## src/rtl/instr_fetch_unit.sv

```systemverilog
// ============================================================================
// Module   : instr_fetch_unit
// Purpose  : Host-loadable program memory with a valid/ready fetch sequencer.
//            Optional macro FETCH_PERF_EN adds fetch/stall counters.
// Revision : 1.0 - initial release
// ============================================================================
`default_nettype none

module instr_fetch_unit #(
  parameter int INSTR_W = 14,
  parameter int DEPTH   = 32,
  parameter int WRAP    = 0
) (
  input  logic                       clk,
  input  logic                       rst,
  input  logic                       load_start,
  input  logic                       load_valid,
  input  logic [INSTR_W-1:0]         load_data,
  input  logic                       load_done,
  input  logic                       run_start,
  input  logic                       halt_req,
  input  logic                       br_valid,
  input  logic [$clog2(DEPTH)-1:0]   br_target,
  input  logic                       instr_ready,
  output logic                       instr_valid,
  output logic [INSTR_W-1:0]         instr,
  output logic [$clog2(DEPTH)-1:0]   instr_pc,
  output logic [$clog2(DEPTH):0]     prog_len,
`ifdef FETCH_PERF_EN
  output logic [15:0]                fetch_cnt,
  output logic [15:0]                stall_cnt,
`endif
  output logic [1:0]                 state,
  output logic                       err
);

  localparam int PC_W  = $clog2(DEPTH);
  localparam int LEN_W = PC_W + 1;
  localparam logic [LEN_W-1:0] DEPTH_L = LEN_W'(DEPTH);

  typedef enum logic [1:0] {
    ST_IDLE = 2'b00,
    ST_LOAD = 2'b01,
    ST_RUN  = 2'b10,
    ST_HALT = 2'b11
  } state_e;

  state_e               state_q;
  logic [INSTR_W-1:0]   mem_q [DEPTH];
  logic [LEN_W-1:0]     wptr_q;
  logic [LEN_W-1:0]     fpc_q;
  logic [LEN_W-1:0]     prog_len_q;
  logic [INSTR_W-1:0]   instr_q;
  logic [PC_W-1:0]      instr_pc_q;
  logic                 instr_valid_q;
  logic                 err_q;

  logic                 mem_we_d;
  logic                 slot_open_d;
  logic [LEN_W-1:0]     br_target_d;

  assign mem_we_d    = (state_q == ST_LOAD) && load_valid && (wptr_q < DEPTH_L);
  assign slot_open_d = !instr_valid_q || instr_ready;
  assign br_target_d = {1'b0, br_target};

  // Program storage is deliberately left out of reset.
  always_ff @(posedge clk) begin
    if (mem_we_d) begin
      mem_q[wptr_q[PC_W-1:0]] <= load_data;
    end
  end

  always_ff @(posedge clk or negedge rst) begin
    if (!rst) begin
      state_q       <= ST_IDLE;
      wptr_q        <= '0;
      fpc_q         <= '0;
      prog_len_q    <= '0;
      instr_q       <= '0;
      instr_pc_q    <= '0;
      instr_valid_q <= 1'b0;
      err_q         <= 1'b0;
    end else begin
      case (state_q)
        ST_IDLE, ST_HALT: begin
          if (load_start) begin
            state_q <= ST_LOAD;
            wptr_q  <= '0;
            err_q   <= 1'b0;
          end else if (run_start && (prog_len_q != '0)) begin
            state_q <= ST_RUN;
            fpc_q   <= '0;
          end
        end

        ST_LOAD: begin
          if (load_valid) begin
            if (mem_we_d) wptr_q <= wptr_q + 1'b1;
            else          err_q  <= 1'b1;
          end
          // A word written on the load_done cycle still counts toward the length.
          if (load_done) begin
            state_q    <= ST_IDLE;
            prog_len_q <= mem_we_d ? wptr_q + 1'b1 : wptr_q;
          end
        end

        ST_RUN: begin
          if (halt_req) begin
            instr_valid_q <= 1'b0;
            state_q       <= ST_HALT;
          end else if (br_valid) begin
            if (br_target_d < prog_len_q) begin
              instr_q       <= mem_q[br_target];
              instr_pc_q    <= br_target;
              instr_valid_q <= 1'b1;
              fpc_q         <= br_target_d + 1'b1;
            end else begin
              err_q         <= 1'b1;
              instr_valid_q <= 1'b0;
              state_q       <= ST_HALT;
            end
          end else if (slot_open_d) begin
            if (fpc_q < prog_len_q) begin
              instr_q       <= mem_q[fpc_q[PC_W-1:0]];
              instr_pc_q    <= fpc_q[PC_W-1:0];
              instr_valid_q <= 1'b1;
              fpc_q         <= fpc_q + 1'b1;
            end else if (WRAP != 0) begin
              instr_q       <= mem_q[0];
              instr_pc_q    <= '0;
              instr_valid_q <= 1'b1;
              fpc_q         <= LEN_W'(1);
            end else begin
              instr_valid_q <= 1'b0;
              state_q       <= ST_HALT;
            end
          end
        end

        default: state_q <= ST_IDLE;
      endcase
    end
  end

`ifdef FETCH_PERF_EN
  logic [15:0] fetch_cnt_q;
  logic [15:0] stall_cnt_q;

  always_ff @(posedge clk or negedge rst) begin
    if (!rst) begin
      fetch_cnt_q <= '0;
      stall_cnt_q <= '0;
    end else if (run_start) begin
      fetch_cnt_q <= '0;
      stall_cnt_q <= '0;
    end else if (instr_valid_q) begin
      if (instr_ready && (fetch_cnt_q != 16'hFFFF)) fetch_cnt_q <= fetch_cnt_q + 16'd1;
      if (!instr_ready && (stall_cnt_q != 16'hFFFF)) stall_cnt_q <= stall_cnt_q + 16'd1;
    end
  end

  assign fetch_cnt = fetch_cnt_q;
  assign stall_cnt = stall_cnt_q;
`endif

  assign instr_valid = instr_valid_q;
  assign instr       = instr_q;
  assign instr_pc    = instr_pc_q;
  assign prog_len    = prog_len_q;
  assign state       = state_q;
  assign err         = err_q;

endmodule

`default_nettype wire
```

## config.mk

```make
export PLATFORM = asap7
export DESIGN_NAME = instr_fetch_unit
export DESIGN_NICKNAME = d
export VERILOG_FILES = /design/src/rtl/instr_fetch_unit.sv
export SDC_FILE = /design/constraint.sdc
export NUM_CORES = 1
export LEC_CHECK = 0
export BUFFER_PORTS_ARGS = -buffer_cell BUFx2_ASAP7_75t_R
export CAP_MARGIN = 20
export CELL_PAD_IN_SITES_DETAIL_PLACEMENT = 0
export CELL_PAD_IN_SITES_GLOBAL_PLACEMENT = 1
export CORE_MARGIN = 2
export CORE_UTILIZATION = 35
export CORNER = BC
export CTS_BUF_LIST = BUFx2_ASAP7_75t_R
export DETAILED_ROUTE_END_ITERATION = 8
export PLACE_DENSITY = 0.66
export RECOVER_POWER = 50
export SYNTH_ARGS = -nofsm -noshare
export SYNTH_HDL_FRONTEND = slang
export SYNTH_SLANG_ARGS = --single-unit
```

## constraint.sdc

```tcl
# times in ps, capacitances in fF
create_clock -name clk -period 650 [get_ports clk]
set_input_delay 130 -clock clk [delete_from_list [all_inputs] [get_ports clk]]
set_output_delay 130 -clock clk [all_outputs]
set_load 2 [all_outputs]
```

==> impl_metrics.py <==
metrics = {
    "synthesis": {
        "ys_seq_area_frac": 0.348,
        "syn_avg_cell_area_sq_um": 0.116,
        "yosys.area_share.simple": 0.245,
        "ys_warn_count": 1,
        "synthTopCellsByArea": "DFFHQNx1 (31%), AO21x1 (14%), OA211x2 (13%), NOR2x1 (11%), NAND2x1 (7.9%)",
        "ys_ff_latch": 489,
        "synth_fa_ha_area_frac": 0.000312,
        "syn_inst": 3618,
        "async_reset_ff_frac": 0.0838,
        "ys_types": 44,
        "synth_top_area_frac": 0.311,
        "syn_area_sq_um": 420,
        "ys.flop_type": "DFFHQNx1",
        "yosysTopAreaCell": "DFFHQNx1",
        "synth-compound-area-share": 0.296,
        "synth_comb_area_leader": "compound AO/OA/AOI/OAI gates",
        "synth_xor_area_frac": 0.00267,
    },
    "detailed_routing": {
        "wl_per_cell_microns": 3.10,
        "wl_m3_microns": 5390,
        "routed_wl_microns": 12100,
        "vias_per_cell": 8.26,
        "maxUsedRoutingLayer": "M6",
        "route.m4.wl_microns": 1030,
        "vias": 32121,
        "first_pass_iters": 5,
        "drcViolationCount": 0,
        "ant_nets": 0,
        "dr.first_iter.drc_count": 808,
        "wl_m2_microns": 5440,
    },
    "clock_network": {
        "ctsResizeCount": 0,
        "cts-root-buf": "BUFx2",
        "clk_latency_ps": 90,
        "cts_setup_buffers": 0,
        "cts_hold_buf": 0,
        "path_clk_slew_ps": 19,
        "cts_tree": "built",
        "cts_sinks": 489,
        "h-tree-depth": 3,
        "cts.path.max_buffers": 3,
        "numCtsBuffers": 91,
    },
    "sta": {
        "post-route-period-util": 0.635,
        "fmax_mhz": 2420,
        "period_minus_slack_ps": 413,
        "worst_pin_slew_ps": 305,
        "finalSetupTns_ps": 0,
        "slew_viol_final": 0,
        "final-setup-viol-count": 0,
        "max_slew_margin": 0.0470,
        "hold_violations": 0,
        "rsz0062_at_grt": "false",
        "skew_ps": 7.81,
    },
    "global_route": {
        "grt_max_degree": 138,
        "grt_util_all_layers": 0.0938,
        "gr-total-overflow": 0,
        "grt_pass1_wl_microns": 17100,
        "first_global_vias": 26840,
    },
    "cells_and_area": {
        "multi_input_area_sq_um": 229,
        "nNetsFinal": 3531,
        "regArea_sq_um": 146,
        "diodes": 0,
        "stdcell_count": 3890,
        "fillCellCount": 6064,
        "drive_gt1_frac": 0.242,
        "layout-area-overhead-vs-synth_pct": 0.402,
    },
    "floorplan": {
        "die-width_microns": 38.7,
        "core_area_sq_um": 1190,
        "die_h_microns": 38.7,
        "fp-row-count": 127,
        "start_util": 0.355,
        "die_area_sq_um": 1490,
        "boundaryPins": 57,
    },
    "worst_setup_path": {
        "r2r_start": "state[0]$_DFFE_PN0P_",
        "arrival_ps": 493,
        "r2r_cells": 7,
        "worstSetupStartpointType": "primary input",
        "crit_start": "br_target[0]",
        "worst-setup-path-type": "primary input to flip-flop",
        "required_ps": 730,
        "endpoint_kind": "flip-flop",
        "crit_fanout": 74,
    },
    "pwr": {
        "leakagePower_uw": 0.264,
        "vdd_ir_drop_max_uv": 5410,
        "power_density_nw_per_um2": 10600,
    },
    "place": {
        "routabilityCongestion": 0.567,
        "dp.cells": 3722,
        "dpl.hpwl_microns": 6920,
        "io_buffers": 56,
    },
    "status": {
        "status": "completed",
    },
    "min_path": {
        "worstHoldPathType": "flip-flop to flip-flop",
        "min_delay_path_depth": 1,
        "min_from": "instr_pc[0]$_DFFE_PN0P_",
    },
    "job": {
        "drv_cap": 0,
    },
}
==> cell type report <==
| class | count | share of cell area |
|---|---|---|
| clock inverters | 14 | 0.00200 |
| clock buffers | 148 | 0.0256 |
| well taps | 318 | 0.0220 |
| tie cells | 41 | 0.00425 |
| repair buffers | 97 | 0.0198 |
| flip-flops and latches | 489 | 0.346 |
| multi-input cells | 2417 | 0.542 |
| inverters | 366 | 0.0383 |
==> critical path, cell delays in order <==
cell,delay [ps]
BUFx8,22
BUFx2,90
INVx3,74
NAND2x1,10
OA211x2,30
OA211x2,23
OA21x2,20
OR4x1,27
OA21x2,17
==> Yosys cell counts (2+ instances only) <==
library cell and n:
BUFx5 3, OR3x1 136, NOR2x1 541, AO21x1 663, INVx1 362, OA21x2 93
INVx2 2, DFFHQNx1 448, XNOR2x2 5, OA211x2 454, AND5x1 4, BUFx6f 26
BUFx12f 3, BUFx3 63, XOR2x2 2, AND4x1 16, AND2x2 29, AO32x1 3
BUFx2 236, OA22x2 2, BUFx4f 14, AND3x1 42, OR2x2 4, OAI21x1 9
NAND2x1 379, AO21x2 2, AOI21x1 5, OR4x1 16, DFFASRHQNx1 41
==> registers in the layout, summed over array words and instances (netlist names) <==
register     cells
wptr_q           6
mem_q          448
err              1
instr_pc         5
state            2
instr_valid      1
instr           14
fpc_q            6
prog_len         6
==> cells in the final DEF, fill, tap and decap left out, types with 7 or more instances in the layout <==
cell type / netlist / layout
AO21x1: 663 / 663
NOR2x1: 541 / 541
OA211x2: 454 / 454
DFFHQNx1: 448 / 448
NAND2x1: 379 / 379
INVx1: 362 / 359
BUFx2: 236 / 216
OR3x1: 136 / 136
OA21x2: 93 / 93
AND3x1: 42 / 43
DFFASRHQNx1: 41 / 41
TIEHIx1: 1 / 41
AND2x2: 29 / 30
BUFx3: 63 / 20
INVx2: 2 / 17
AND4x1: 16 / 16
OR4x1: 16 / 16
OAI21x1: 9 / 9
BUFx6f: 26 / 7
==> kinds of logic after synthesis <==
| group | count (synthesis) |
|---|---|
| flip-flops | 489 |
| XOR/XNOR | 7 |
| AO/OA/AOI/OAI | 1239 |
| buffers and inverters | 711 |
| adder cells (fa/ha/maj) | 1 |
| AND/OR/NAND/NOR | 1170 |
| other | 1 |
==> metal layers <==
layer | track usage | vias to the layer above
M1 | - | 11908
M2 | 0.248 | 18191
M3 | 0.176 | 1861
M4 | 0.0196 | 159
M5 | 0.0130 | 2
M6 | 0 | 0
M7 | 0 | -
==> where the power goes <==
| group | total (uW) | internal [uW] | leakage, uW | switching [uW] |
|---|---|---|---|---|
| combinational | 1950 | 1040 | 0.194 | 907 |
| clock | 750 | 301 | 0.00693 | 449 |
| sequential | 1790 | 1530 | 0.0632 | 264 |
==> worst paths after layout <==
kind	to	slack (ps)
hold / removal	instr_pc[0]$_DFFE_PN0P_	40
hold reg to reg	instr_pc[0]$_DFFE_PN0P_	40
setup / recovery	instr[4]$_DFFE_PN0P_	237
max in group asynchronous	instr[11]$_DFFE_PN0P_	535
min in group asynchronous	instr[10]$_DFFE_PN0P_	69
setup reg to reg	mem_q[7][9]$_DFFE_PP_	244
==> through the flow <==
step                hold WS (ps)  setup slack (ps)   util  instance area [sq um]  total power [uW]
floorplan                   38.1               330      -                    422              3520
global placement            40.9               196  0.346                    410              3770
detailed placement          40.0               197  0.347                    411              3760
CTS                         40.0               273  0.356                    422              4480
global route                42.0               233  0.356                    422              4640
finish                      40.1               237  0.356                    422              4490
(Power assumes the default switching activity.)
